### src/rtl/mem_req_arbiter_pkg.sv
// Shared defaults and encodings for the memory request arbiter.
// Default widths match the mem_controller array and memory/VPI port.
package mem_req_arbiter_pkg;

    localparam int unsigned DEF_CONTROLLERS_WIDTH = 2;
    localparam int unsigned DEF_DATA_WIDTH        = 32;
    localparam int unsigned DEF_ADDR_WIDTH        = 31;
    localparam int unsigned DEF_TID_WIDTH         = 16;
    localparam int unsigned DEF_OUTSTANDING       = 4;

    localparam logic [0:0] ST_IDLE  = 1'b0;
    localparam logic [0:0] ST_ISSUE = 1'b1;

    // A one-requester index still needs a 1-bit field.
    function automatic int unsigned idx_width(input int unsigned n);
        return (n > 1) ? $clog2(n) : 1;
    endfunction

endpackage

### src/rtl/arb_tag_fifo.sv
// Small synchronous FIFO holding the source index of each issued request.
// Wrap-around pointers; DEPTH must be a power of two.
module arb_tag_fifo
    import mem_req_arbiter_pkg::*;
#(
    parameter int unsigned DEPTH = DEF_OUTSTANDING,
    parameter int unsigned WIDTH = 1,
    localparam int unsigned PW   = $clog2(DEPTH),
    localparam int unsigned CNTW = PW + 1
) (
    input  logic             i_clk,
    input  logic             i_reset,
    input  logic             i_push,
    input  logic [WIDTH-1:0] i_data,
    input  logic             i_pop,
    output logic [WIDTH-1:0] o_head,
    output logic [CNTW-1:0]  o_count,
    output logic             o_full,
    output logic             o_empty
);

    logic [WIDTH-1:0] r_mem [DEPTH];
    logic [PW-1:0]    r_wr_ptr;
    logic [PW-1:0]    r_rd_ptr;
    logic [CNTW-1:0]  r_count;
    logic             w_push;
    logic             w_pop;

    assign o_full  = (r_count == CNTW'(DEPTH));
    assign o_empty = (r_count == '0);
    assign o_count = r_count;
    assign o_head  = r_mem[r_rd_ptr];
    assign w_push  = i_push && !o_full;
    assign w_pop   = i_pop && !o_empty;

    always_ff @(posedge i_clk) begin
        if (w_push) begin
            r_mem[r_wr_ptr] <= i_data;
        end
    end

    always_ff @(posedge i_clk) begin
        if (i_reset) begin
            r_wr_ptr <= '0;
            r_rd_ptr <= '0;
            r_count  <= '0;
        end else begin
            if (w_push) begin
                r_wr_ptr <= r_wr_ptr + PW'(1);
            end
            if (w_pop) begin
                r_rd_ptr <= r_rd_ptr + PW'(1);
            end
            if (w_push && !w_pop) begin
                r_count <= r_count + CNTW'(1);
            end else if (w_pop && !w_push) begin
                r_count <= r_count - CNTW'(1);
            end
        end
    end

endmodule

### src/rtl/mem_req_arbiter.sv
// Round-robin arbiter sharing one memory/VPI port among per-controller FIFO pairs.
// Responses return in issue order and are steered by a FIFO of source indices.
module mem_req_arbiter
    import mem_req_arbiter_pkg::*;
#(
    parameter int unsigned CONTROLLERS_WIDTH = DEF_CONTROLLERS_WIDTH,
    parameter int unsigned DATA_WIDTH        = DEF_DATA_WIDTH,
    parameter int unsigned ADDR_WIDTH        = DEF_ADDR_WIDTH,
    parameter int unsigned TID_WIDTH         = DEF_TID_WIDTH,
    parameter int unsigned REQ_WIDTH         = 1 + ADDR_WIDTH + DATA_WIDTH,
    parameter int unsigned DP_DATA_WIDTH     = TID_WIDTH + REQ_WIDTH,
    parameter int unsigned VPI_DATA_WIDTH    = TID_WIDTH + DATA_WIDTH,
    parameter int unsigned OUTSTANDING       = DEF_OUTSTANDING
) (
    input  logic                                      i_clk,
    input  logic                                      i_reset,
    output logic [CONTROLLERS_WIDTH-1:0]              o_read_ctr_pack,
    input  logic [DP_DATA_WIDTH*CONTROLLERS_WIDTH-1:0]  i_data_in_pack,
    input  logic [CONTROLLERS_WIDTH-1:0]              i_empty_flag_pack,
    output logic [CONTROLLERS_WIDTH-1:0]              o_write_ctr_pack,
    output logic [VPI_DATA_WIDTH*CONTROLLERS_WIDTH-1:0] o_data_out_pack,
    input  logic [CONTROLLERS_WIDTH-1:0]              i_full_flag_pack,
    output logic                                      o_mem_req_valid,
    input  logic                                      i_mem_req_ready,
    output logic [DP_DATA_WIDTH-1:0]                  o_mem_req_data,
    input  logic                                      i_mem_rsp_valid,
    output logic                                      o_mem_rsp_ready,
    input  logic [VPI_DATA_WIDTH-1:0]                 i_mem_rsp_data,
    output logic                                      o_proto_err
);

    localparam int unsigned IDXW = idx_width(CONTROLLERS_WIDTH);
    localparam int unsigned CNTW = $clog2(OUTSTANDING) + 1;

    logic [0:0]               r_state;
    logic [DP_DATA_WIDTH-1:0] r_req_data;
    logic [IDXW-1:0]          r_rr_ptr;
    logic                     r_proto_err;

    logic                     w_found;
    logic [IDXW-1:0]          w_grant;
    logic [IDXW-1:0]          w_cand;
    logic [DP_DATA_WIDTH-1:0] w_grant_data;
    logic                     w_slot_free;
    logic                     w_can_grant;
    logic                     w_rsp_fire;
    logic [IDXW-1:0]          w_tag_head;
    logic [CNTW-1:0]          w_tag_count;
    logic                     w_tag_full;
    logic                     w_tag_empty;

    // Search rr_ptr, rr_ptr+1, ... for the first non-empty request FIFO.
    always_comb begin
        w_found = 1'b0;
        w_grant = '0;
        w_cand  = '0;
        for (int unsigned k = 0; k < CONTROLLERS_WIDTH; k++) begin
            w_cand = IDXW'((32'(r_rr_ptr) + k) % CONTROLLERS_WIDTH);
            if (!w_found && !i_empty_flag_pack[w_cand]) begin
                w_found = 1'b1;
                w_grant = w_cand;
            end
        end
    end

    always_comb begin
        w_grant_data = '0;
        for (int unsigned i = 0; i < CONTROLLERS_WIDTH; i++) begin
            if (w_grant == IDXW'(i)) begin
                w_grant_data = i_data_in_pack[i*DP_DATA_WIDTH +: DP_DATA_WIDTH];
            end
        end
    end

    // Full tag FIFO blocks the grant even if a response pops it this cycle.
    assign w_slot_free     = (r_state == ST_IDLE) || i_mem_req_ready;
    assign w_can_grant     = !i_reset && w_slot_free && w_found && !w_tag_full;
    assign o_mem_rsp_ready = !i_reset && (w_tag_count != '0) && !i_full_flag_pack[w_tag_head];
    assign w_rsp_fire      = i_mem_rsp_valid && o_mem_rsp_ready;

    always_comb begin
        o_read_ctr_pack  = '0;
        o_write_ctr_pack = '0;
        o_data_out_pack  = '0;
        for (int unsigned i = 0; i < CONTROLLERS_WIDTH; i++) begin
            o_read_ctr_pack[i]  = w_can_grant && (w_grant == IDXW'(i));
            o_write_ctr_pack[i] = w_rsp_fire && (w_tag_head == IDXW'(i));
            o_data_out_pack[i*VPI_DATA_WIDTH +: VPI_DATA_WIDTH] = i_mem_rsp_data;
        end
    end

    always_ff @(posedge i_clk) begin
        if (i_reset) begin
            r_state     <= ST_IDLE;
            r_req_data  <= '0;
            r_rr_ptr    <= '0;
            r_proto_err <= 1'b0;
        end else begin
            if (w_can_grant) begin
                r_state    <= ST_ISSUE;
                r_req_data <= w_grant_data;
                r_rr_ptr   <= (w_grant == IDXW'(CONTROLLERS_WIDTH - 1)) ? '0
                                                                         : w_grant + IDXW'(1);
            end else if ((r_state == ST_ISSUE) && i_mem_req_ready) begin
                r_state <= ST_IDLE;
            end
            if (i_mem_rsp_valid && w_tag_empty) begin
                r_proto_err <= 1'b1;
            end
        end
    end

    assign o_mem_req_valid = (r_state == ST_ISSUE);
    assign o_mem_req_data  = r_req_data;
    assign o_proto_err     = r_proto_err;

    arb_tag_fifo #(
        .DEPTH (OUTSTANDING),
        .WIDTH (IDXW)
    ) u_tag_fifo (
        .i_clk   (i_clk),
        .i_reset (i_reset),
        .i_push  (w_can_grant),
        .i_data  (w_grant),
        .i_pop   (w_rsp_fire),
        .o_head  (w_tag_head),
        .o_count (w_tag_count),
        .o_full  (w_tag_full),
        .o_empty (w_tag_empty)
    );

endmodule

### config.mk
export PLATFORM = asap7
export DESIGN_NAME = mem_req_arbiter
export DESIGN_NICKNAME = d
export VERILOG_FILES = /design/src/rtl/mem_req_arbiter_pkg.sv /design/src/rtl/arb_tag_fifo.sv /design/src/rtl/mem_req_arbiter.sv
export SDC_FILE = /design/constraint.sdc
export NUM_CORES = 1
export LEC_CHECK = 0
export BUFFER_PORTS_ARGS = -buffer_cell BUFx3_ASAP7_75t_R
export CORE_MARGIN = 1
export CORE_UTILIZATION = 40
export CORNER = WC
export CTS_CLUSTER_DIAMETER = 50
export DETAILED_ROUTE_END_ITERATION = 6
export PLACE_DENSITY_LB_ADDON = 0.08
export SLEW_MARGIN = 15
export SYNTH_ARGS = -nofsm -noshare
export SYNTH_HDL_FRONTEND = slang
export SYNTH_SLANG_ARGS = --single-unit
### constraint.sdc
# times in ps, capacitances in fF
create_clock -name i_clk -period 510 [get_ports i_clk]
set_input_delay 51 -clock i_clk [delete_from_list [all_inputs] [get_ports i_clk]]
set_output_delay 51 -clock i_clk [all_outputs]
set_load 2 [all_outputs]
Word-level counts from Yosys, hierarchy flattened
Memory sizes are Yosys's and may differ from the RTL's. A register that Yosys moved wholly into a read port is not among the register bits.
Cells that the tools add are included.
W data, S select, Z words.
{"block": "word_totals", "ff_bits": 90, "mem_bits_rw": 4, "input_bits": 216, "out_inout_bits": 183, "word_cells": 70, "mem_count": 1}
{"name": "u_tag_fifo.r_mem", "words": 4, "width": 1, "rd": 1, "rd_ports_with_merged_regs": 1, "write_ports": 1, "line": "arb_tag_fifo.sv:22", "text": "logic [WIDTH-1:0] r_mem [DEPTH];"}
{"block": "classes", "n_addsub": 6, "n_lt_le_gt_ge": 3, "eq_ne": 1, "n_mux": 20, "bitwise_logic": 3, "reduce_logical": 29}
{"operator": "$mux W80", "n": 1}
{"operator": "$logic_and A1 B1 Y1", "n": 17}
{"operator": "$mux W1", "n": 15}
{"operator": "$logic_not A1 Y1", "n": 7}
{"operator": "$lt A1 B2 Y1 const B", "n": 3}
{"operator": "$mux W3", "n": 2}
{"operator": "$add A2 B1 Y2 const B", "n": 2}
{"operator": "$mux W2", "n": 2}
{"operator": "$reduce_bool A2 Y1", "n": 2}
{"operator": "$add A3 B1 Y3 const B", "n": 1}
{"operator": "$eq A3 B3 Y1 const B", "n": 1}
{"operator": "$logic_not A3 Y1", "n": 1}
{"operator": "$not A1 Y1", "n": 3}
{"operator": "$reduce_bool A3 Y1", "n": 1}
{"operator": "$sub A3 B1 Y3 const B", "n": 1}
{"operator": "$add A1 B1 Y1 const B", "n": 2}
{"operator": "$logic_or A1 B1 Y1", "n": 1}

Logic depth before layout (Yosys ltp)
Gate-level depths: netlist of the first run.
{"block": "depth", "word_depth": 13, "depth_mapped": 8}

Cells and area by module
A second synthesis of the first run with hierarchy kept.
{"block": "unflattened", "cells_unflattened": 745, "area_unflattened_um2": 91.169}
{"mod": "mem_req_arbiter", "n_inst": 1, "cells_each": 665, "area_per_inst_um2": 81.065, "seq_area_each_um2": 24.203}
{"mod": "arb_tag_fifo", "n_inst": 1, "cells_each": 80, "area_per_inst_um2": 10.104, "seq_area_each_um2": 3.791}

Least setup slack after synthesis of the first run
Ideal clock, no wire load.
{"block": "synth_timing", "kind": "reg2reg", "startpoint": "register with a tool-made name", "endpoint": "register u_tag_fifo.r_rd_ptr[0]", "setup_time_ps": 28.1, "arrival_ps": 385.5, "t_required_ps": 481.9, "slack_ps": 96.3, "stages_incl_launch_ff": 9, "path_buffers": 2, "path_cell_list": "DFFHQNx1 > NAND2x1 > OA211x2 > BUFx6f > OA21x2 > OR3x1 > BUFx6f > XOR2x2 > AND2x2"}
{"item": "end signal, assigned", "line": "arb_tag_fifo.sv:52", "text": "r_rd_ptr <= r_rd_ptr + PW'(1);"}
{"item": "end, declared", "line": "arb_tag_fifo.sv:24", "text": "logic [PW-1:0] r_rd_ptr;"}

==> results.yml, run 1 <==
logic_synthesis:
  synth_ff_type: "DFFHQNx1"
  yosysTopAreaCell: "DFFHQNx1"
  synthAdderAreaFrac_pct: 0
  syn_inst: 790
  ys_top_cells_by_count: "BUFx2 (190), AND2x2 (156), DFFHQNx1 (96)"
  synthesis.nets: 1006
  synth-xor-area-share_pct: 0.576
  synthesis.area_um2: 86.0
  synth_simple_gate_area_share_pct: 28.3
  ys_warn_count: 1
  yosysSeqAreaShare_pct: 32.6
  yosysTopAreaCellShare_pct: 32.6
  ys_async_sr_fraction_pct: 0
  synth.distinct_cells: 30
  ys_seq_elements: 96
  synth.area.top_cells: "DFFHQNx1 (33%), BUFx2 (16%), AND2x2 (16%), OA211x2 (10%), OR3x1 (8.0%)"
  synth_compound_area_share_pct: 14.5
  syn_avg_cell_area_um2: 0.109
  yosysMostFrequentCell: "BUFx2"
  synth_comb_area_leader: "simple AND/OR/NAND/NOR gates"
sta:
  maxSlewViolCount: 0
  tightest_slew_ps: 205
  tns_ps: 0
  fin_crit_sh_pct: 95.8
  rsz0062_at_grt: "no"
  post-route-min-period_ps: 489
  clock.fmax_mhz: 2050
  slew_headroom_pct: 36.1
  finalSetupViolations: 0
  skew_ps: 7.35
  finalHoldViolCount: 0
placement:
  dp_hpwl_um: 1570
  routabilityCongestion: 0.541
  placement.io_buffers: 254
  dp_cells: 944
floorplan:
  ios: 399
  coreArea_um2: 213
  chipWidth_um: 16.7
  std_cell_rows: 54
  die-area_um2: 278
  start_util_pct: 40.3
  die_h_um: 16.7
drt:
  avgViaCountPerCell: 6.55
  wl_per_cell_um: 2.12
  ant_nets: 0
  drtPass1Iterations: 4
  vias: 6331
  wirelength_um: 2050
  first_iter_violations: 104
  route.detailed.drc: 0
worst_setup_path:
  required_ps: 459
  cp_max_fo: 5
  critPathMaxStageDelay_ps: 103
  regToRegStartpoint: "u_tag_fifo.o_count[0]$_SDFFE_PP0P_"
  reg2reg_depth: 7
  crit_slowest_cell: "DFFHQNx1"
  cp_cell_sequence: "NAND2x1 > OA211x2 > OA21x2 > OR3x2 > NOR2x1 > BUFx3"
  crit_type: "flip-flop to primary output"
  endpoint_kind: "primary output"
  regToRegEndpoint: "o_mem_req_data[47]$_SDFFE_PP0P_"
  arrival_ps: 438
  start_kind: "flip-flop"
  worst-r2r-setup-slack_ps: 54
status:
  status: "complete, no violations"
grt:
  grt_pass1_wl_um: 3140
  track_usage_pct: 8.80
  grt_pass1_vias: 6238
  grt_remaining_overflow: 0
  grt_max_degree: 60
cells_and_area:
  stdcell_count: 967
  fillers: 1139
  drive_above_1_share_pct: 61.8
  layout.nets: 1071
  area_delta_synth_final_pct: 14.2
  n_antenna_cell: 0
power:
  p_leak_nw: 1310
  max-vdd-ir-drop_mv: 1.47
  powerDensity_nw_per_um2: 5540
clock_tree:
  numCtsBuffers: 9
  cts_buffer_depth: 2
  clock_latency_ps: 94
  cts.reportedPaths.clkPinSlew_ps: 41
  cts_tree: "done"
  clock-sinks: 96
  clockRootBuffer: "BUFx4"
  htree_num_levels: 3
hold_path:
  holdPathStages: 3
  hold_class: "primary input to flip-flop"
  min_from: "i_mem_rsp_valid"
  hold_end: "o_proto_err$_SDFFE_PP0P_"
flow_run:
  cap_viol_max_count: 0
## layout make-up
type / count / area (um2) / area share [%]
Tap cell: 108 / 3.15 / 3.21
Multi-Input combinational cell: 382 / 37.4 / 38.1
Sequential cell: 96 / 28.0 / 28.5
Clock inverter: 2 / 0.175 / 0.178
Clock buffer: 13 / 1.30 / 1.32
Inverter: 94 / 4.14 / 4.22
Timing Repair Buffer: 272 / 24.0 / 24.5
## state kept, by name (all words and copies together) (netlist names), named ones only
name and cells:
o_proto_err 1, o_mem_req_valid 1, u_tag_fifo.r_rd_ptr 2, u_tag_fifo.r_wr_ptr 2, u_tag_fifo.o_count 3, u_tag_fifo.r_mem 4, r_rr_ptr 1, o_mem_req_data 80
## metal layers
layer  track usage, %  routed length (um)
M5               4.89                 173
M6              0.293                   4
M3               15.9                 868
M7                  0                   0
M2               18.9                 803
M4               3.64                 196
## placed cells by master (no fill, tap or decap), types with 2 or more instances in the layout
master | Yosys | routed
INVx3 | 0 | 2
OAI21x1 | 2 | 2
AND3x1 | 9 | 8
OA211x2 | 74 | 74
BUFx2 | 190 | 11
AND2x2 | 156 | 156
INVx1 | 94 | 93
AOI221x1 | 2 | 2
OR3x1 | 79 | 78
BUFx6f | 3 | 4
OA21x2 | 3 | 3
AO221x1 | 10 | 9
NAND2x1 | 8 | 8
NOR2x1 | 7 | 7
BUFx4 | 0 | 10
AO21x1 | 8 | 7
AO21x2 | 1 | 2
AND4x1 | 12 | 12
BUFx3 | 22 | 257
DFFHQNx1 | 96 | 96
BUFx4f | 3 | 2
## through the flow
| stage | instance area (um2) | worst slack (ps) | power, W | util [%] | hold WS [ps] |
|---|---|---|---|---|---|
| floorplan | 86.0 | 96.3 | 0.000429 | - | 46.0 |
| global placement | 96.0 | 67.2 | 0.000459 | 45.0 | 78.6 |
| detailed placement | 96.0 | 56.8 | 0.000460 | 45.0 | 79.7 |
| CTS | 98.2 | 17.3 | 0.000549 | 46.0 | 7.30 |
| global route | 98.2 | 2.73 | 0.000566 | 46.0 | 2.41 |
| finish | 98.2 | 21.5 | 0.000544 | 46.0 | 11.8 |
## how the worst max path moves through the flow
stage / from / cells past startpoint / endpoint
floorplan: flip-flop / 8 / u_tag_fifo.r_rd_ptr[0]$_SDFFE_PP0P_
global placement: u_tag_fifo.o_count[0]$_SDFFE_PP0P_ / 6 / o_mem_req_data[51]$_SDFFE_PP0P_
detailed placement: u_tag_fifo.o_count[0]$_SDFFE_PP0P_ / 6 / o_mem_req_data[2]$_SDFFE_PP0P_
CTS: flip-flop / 6 / o_write_ctr_pack[1]
global route: u_tag_fifo.o_count[0]$_SDFFE_PP0P_ / 5 / o_read_ctr_pack[1]
finish: flip-flop / 6 / o_write_ctr_pack[1]
## worst max-delay path, delay by kind of cell (launching register included)
family                 cells  cell delay, ps
flip-flops                 1             103
AND/OR/NAND/NOR            3              94
buffers and inverters      1              30
AO/OA/AOI/OAI              2             115
## timing repair
action	4_1_cts	5_1_grt
endpoints found under the setup margin	3	0
gates resized for setup	5	0
setup buffers	3	0
hold buffers	4	0
endpoints found under the hold margin	2	0
## kinds of logic after synthesis
family | count (synthesis)
flip-flops | 96
XOR/XNOR | 3
buffers and inverters | 312
AO/OA/AOI/OAI | 104
AND/OR/NAND/NOR | 275
## where the power goes
part           internal (W)   total, W  leakage, nW  switching [W]
sequential         0.000220   0.000231          271      0.0000110
combinational      0.000124   0.000223         1020      0.0000978
clock             0.0000351  0.0000901         23.3      0.0000550
No activity file was read; power rests on OpenSTA's default activity.
==> run 2: changes to the inputs <==
CORE_ASPECT_RATIO = 1.5   (was default)
PLACE_DENSITY = 0.74   (was default)
PLACE_DENSITY_LB_ADDON = default   (was 0.08)
==> run 2 against run 1 <==
  * First-iteration DRC count up 2.9%
  * Setup slack worse by 1.6 ps
  * Power up 5.8%
  * Via count down 0.63%
  * Clock power up 37%
  * Global-route usage shrank 0.45 points
  * Register-to-register slack gained 8 ps
  * Die area is 0.43% higher
  * Sequential share of layout area shrank 0.41 points
  * Maximum frequency shrank 0.33%
  * Critical endpoint unchanged
  * Largest power group unchanged
==> results.yml, run 2 (same netlist as run 1, synthesis figures left out) <==
drt:
  ant_nets: 0
  vias: 6291
  wl_m3_um: 870
  route.detailed.drc: 0
  wl_per_cell_um: 1.95
  wl_m4_um: 192
  drtPass1Iterations: 4
  highest_layer: "M6"
  wirelength_um: 1940
  wl_m2_um: 644
  avgViaCountPerCell: 6.32
  first_iter_violations: 107
placement:
  dp_hpwl_um: 1470
  placement.io_buffers: 254
  dpl_cell_area_um2: 96.6
  routabilityCongestion: 0.545
  post-place-ws_ps: 43.3
  dp_cells: 970
worst_setup_path:
  worst-r2r-setup-slack_ps: 63
  start_kind: "flip-flop"
  crit_type: "flip-flop to primary output"
  crit_end: "o_write_ctr_pack[1]"
  required_ps: 459
  reg2reg_depth: 7
  cp_max_fo: 5
  arrival_ps: 439
  endpoint_kind: "primary output"
grt:
  track_usage_pct: 8.35
  grt_pass1_vias: 6038
  grt_pass1_wl_um: 2960
  grt_max_degree: 55
  grt_remaining_overflow: 0
floorplan:
  start_util_pct: 40.4
  chipWidth_um: 14.0
  ios: 399
  die_h_um: 20.0
  std_cell_rows: 66
  coreArea_um2: 213
  die-area_um2: 279
cells_and_area:
  multi_input_area_um2: 37.4
  drive_above_1_share_pct: 61.9
  mostFrequentLayoutCells: "BUFx3 (256), AND2x2 (156), DFFHQNx1 (96)"
  fin_area_um2: 99.6
  largest_reg_flops: 80
  area_delta_synth_final_pct: 15.8
  stdcell_count: 995
  layout.nets: 1074
  layout_commonest_cell: "BUFx3"
  seq_area_um2: 28.0
  n_antenna_cell: 0
  fillers: 1089
clock_tree:
  clockRootBuffer: "BUFx4"
  htree_num_levels: 3
  cts_buffer_depth: 2
  clock_latency_ps: 97
  clock-sinks: 96
  numCtsBuffers: 9
  cts_tree: "done"
  cts.reportedPaths.clkPinSlew_ps: 43
sta:
  slew_headroom_pct: 36.1
  layout_setup_ws_ps: 19.8
  finalSetupViolations: 0
  skew_ps: 8.16
  post-route-min-period_ps: 490
  rsz0062_at_grt: "no"
  clock.fmax_mhz: 2040
  maxSlewViolCount: 0
  fin_crit_sh_pct: 96.1
  tns_ps: 0
  tightest_slew_ps: 205
  finalHoldViolCount: 0
hold_path:
  hold_class: "primary input to flip-flop"
  min_from: "i_mem_rsp_valid"
power:
  powerDensity_nw_per_um2: 5780
  max-vdd-ir-drop_mv: 1.69
  p_leak_nw: 1330
  power_w: 0.000576
status:
  status: "complete, no violations"
flow_run:
  cap_viol_max_count: 0
run 2: cell types whose count changed in the layout (fill, tap and decap cells not counted), sizes merged:
cell  previous run  this run
BUF            285       289
run 2: worst min-delay path by stage:
stage | endpoint | depth (start not counted)
final | o_proto_err$_SDFFE_PP0P_ | 3
after global routing | o_mem_req_data[53]$_SDFFE_PP0P_ | 3
after CTS | o_proto_err$_SDFFE_PP0P_ | 3
after detailed placement | u_tag_fifo.o_count[0]$_SDFFE_PP0P_ | 2
after global placement | u_tag_fifo.o_count[0]$_SDFFE_PP0P_ | 2
after floorplan | u_tag_fifo.o_count[0]$_SDFFE_PP0P_ | 1
run 2: repair_timing:
action	CTS	global route
endpoints found under the hold margin	2	0
setup buffers	3	2
endpoints found under the setup margin	3	2
hold buffers	4	0
resized for setup	2	1
gates cloned	0	0
pin swaps	1	0
run 2: report_power, final:
group | internal, W | switching, W
Combinational | 0.000125 | 0.0000976
Sequential | 0.000219 | 0.00000992
Clock | 0.0000630 | 0.0000596
run 2: stage by stage:
stage / util, % / hold slack [ps]
CTS: 46.8 / 5.20
global placement: 45.4 / 79.4
detailed placement: 45.4 / 79.3
finish: 46.8 / 8.37
global route: 46.8 / 1.32
floorplan: - / 46.0
run 2: layout make-up:
class | count | area share [%]
Multi-Input combinational cell | 382 | 37.5
Sequential cell | 96 | 28.1
Timing Repair Buffer | 275 | 24.1
Inverter | 94 | 4.16
Tap cell | 132 | 3.86
Clock buffer | 14 | 2.06
Clock inverter | 2 | 0.176
run 2: layer usage:
| layer | vias to the layer above | global-route usage, % |
|---|---|---|
| M3 | 390 | 15.8 |
| M2 | 3075 | 16.2 |
| M5 | 21 | 6.63 |
| M6 | 0 | 0.139 |
| M1 | 2516 | - |
| M4 | 289 | 2.50 |
| M7 | - | 0 |
run 2: critical path: stages, from the launching register on:
cell      delay, ps
DFFHQNx1        103
NAND2x1          19
OA211x2          70
OA21x2           46
OR3x2            58
NOR2x1           17
BUFx3            29
==> run 3: changes to the inputs <==
CORE_UTILIZATION = 35   (was 40)
PLACE_DENSITY = 0.66   (was 0.74)
==> run 3 against run 2 <==
  * Critical path depth down 1
  * Via count up 1.0%
  * Power down 3.3%
  * Final cell count up 1.3%
  * Critical path type unchanged
  * Sequential power about the same
  * Highest routed layer unchanged
==> results.yml, run 3 (same netlist as run 1, synthesis figures left out) <==
drt:
  wl_m4_um: 188
  wl_m2_um: 673
  wl_per_cell_um: 1.98
  wl_m3_um: 887
  avgViaCountPerCell: 6.31
  vias: 6356
  route.detailed.drc: 0
  wirelength_um: 2000
  first_iter_violations: 108
  ant_nets: 0
  drtPass1Iterations: 3
floorplan:
  ios: 399
  std_cell_rows: 70
  die-area_um2: 314
  coreArea_um2: 241
  chipWidth_um: 14.8
  start_util_pct: 35.7
  die_h_um: 21.2
sta:
  fin_crit_sh_pct: 96.6
  maxSlewViolCount: 0
  tightest_slew_ps: 189
  skew_ps: 8.84
  slew_headroom_pct: 40.9
  layout_setup_ws_ps: 17.1
  finalHoldViolCount: 0
  post-route-min-period_ps: 493
  clock.fmax_mhz: 2030
  finalSetupViolations: 0
  rsz0062_at_grt: "yes"
power:
  p_leak_nw: 1320
  powerDensity_nw_per_um2: 5580
  power_w: 0.000557
  max-vdd-ir-drop_mv: 1.40
worst_setup_path:
  regToRegStartpoint: "u_tag_fifo.o_count[0]$_SDFFE_PP0P_"
  required_ps: 459
  worst-r2r-setup-slack_ps: 65
  reg2reg_depth: 7
  regToRegEndpoint: "u_tag_fifo.r_rd_ptr[0]$_SDFFE_PP0P_"
  startpoint: "u_tag_fifo.o_count[1]$_SDFFE_PP0P_"
  cp_max_fo: 39
  start_kind: "flip-flop"
  arrival_ps: 442
  crit_type: "flip-flop to primary output"
  endpoint_kind: "primary output"
cells_and_area:
  mostFrequentLayoutCells: "BUFx3 (258), AND2x2 (156), DFFHQNx1 (96)"
  drive_above_1_share_pct: 62.2
  area_delta_synth_final_pct: 16.0
  multi_input_area_um2: 37.4
  fin_util_pct: 41.4
  largest_reg_flops: 80
  layout.nets: 1081
  fillers: 1256
  layout_commonest_cell: "BUFx3"
  seq_area_um2: 28.0
  n_antenna_cell: 0
  stdcell_count: 1008
placement:
  placement.io_buffers: 254
  dp_cells: 978
  routabilityCongestion: 0.548
  post-place-ws_ps: 60.8
  dp_hpwl_um: 1530
clock_tree:
  htree_num_levels: 3
  cts_buffer_depth: 2
  clockRootBuffer: "BUFx4"
  clock-sinks: 96
  numCtsBuffers: 9
  clock_latency_ps: 98
  cts.reportedPaths.clkPinSlew_ps: 43
  cts_tree: "done"
grt:
  grt_max_degree: 44
  grt_pass1_wl_um: 3000
  busiest_layer: "M3"
  globalRoutem3Util_pct: 14.6
  grt.m2_usage_pct: 14.3
  grt_use_m4_pct: 2.95
  grt_remaining_overflow: 0
  grt_pass1_vias: 6028
  track_usage_pct: 7.67
hold_path:
  hold_end: "o_mem_req_data[53]$_SDFFE_PP0P_"
  holdPathStages: 3
  hold_class: "primary input to flip-flop"
  min_from: "i_data_in_pack[53]"
status:
  status: "complete, no violations"
flow_run:
  cap_viol_max_count: 0
-- run 3: worst max-delay path by stage --
stage	to	slack, ps	cells past startpoint
5_1_grt	o_read_ctr_pack[1]	-4	5
6_report	o_read_ctr_pack[1]	17	5
3_5_place_dp	o_mem_req_data[79]$_SDFFE_PP0P_	61	6
2_1_floorplan	u_tag_fifo.r_rd_ptr[0]$_SDFFE_PP0P_	96	8
3_3_place_gp	o_mem_req_data[79]$_SDFFE_PP0P_	69	6
4_1_cts	o_read_ctr_pack[1]	-15	5
-- run 3: power breakdown --
part,internal [W],total [W],switching (W)
logic,0.000125,0.000224,0.0000974
clock network,0.0000459,0.000102,0.0000565
registers,0.000220,0.000231,0.0000108
-- run 3: area by class of cell --
type / count / share of cell area [%]
multi-input cells: 382 / 37.5
flip-flops and latches: 96 / 28.1
repair buffers: 282 / 24.5
inverters: 94 / 4.15
well taps: 140 / 4.09
clock buffers: 12 / 1.55
clock inverters: 2 / 0.146
-- run 3: per-layer routing --
metal	up-vias	share of wire, %
M3	380	44
M2	3129	34
M5	14	12
M1	2528	-
M4	305	9.4
M6	0	0.050
M7	-	0
-- run 3: worst max-delay path, cell delays in order, from the launching register on --
cell	delay, ps
DFFHQNx1	108
AND2x4	48
AOI221x1	45
BUFx10	61
AND3x1	43
BUFx3	31
-- run 3: timing repair --
item / in CTS / in global routing
setup endpoints to repair: 3 / 3
setup buffers: 1 / 5
endpoints found under the hold margin: 2 / 6
resized for setup: 6 / 2
pin swaps: 1 / 5
hold buffers: 4 / 6
-- run 3: through the flow --
stage                     cell area, um2  hold WS [ps]  setup TNS [ps]
after global routing                99.8         0.920           -5.22
after floorplan                     86.0          46.0               0
final                               99.8          10.3               0
after global placement              96.8          78.8               0
after detailed placement            96.8          79.1               0
after CTS                           98.9          1.98           -14.7
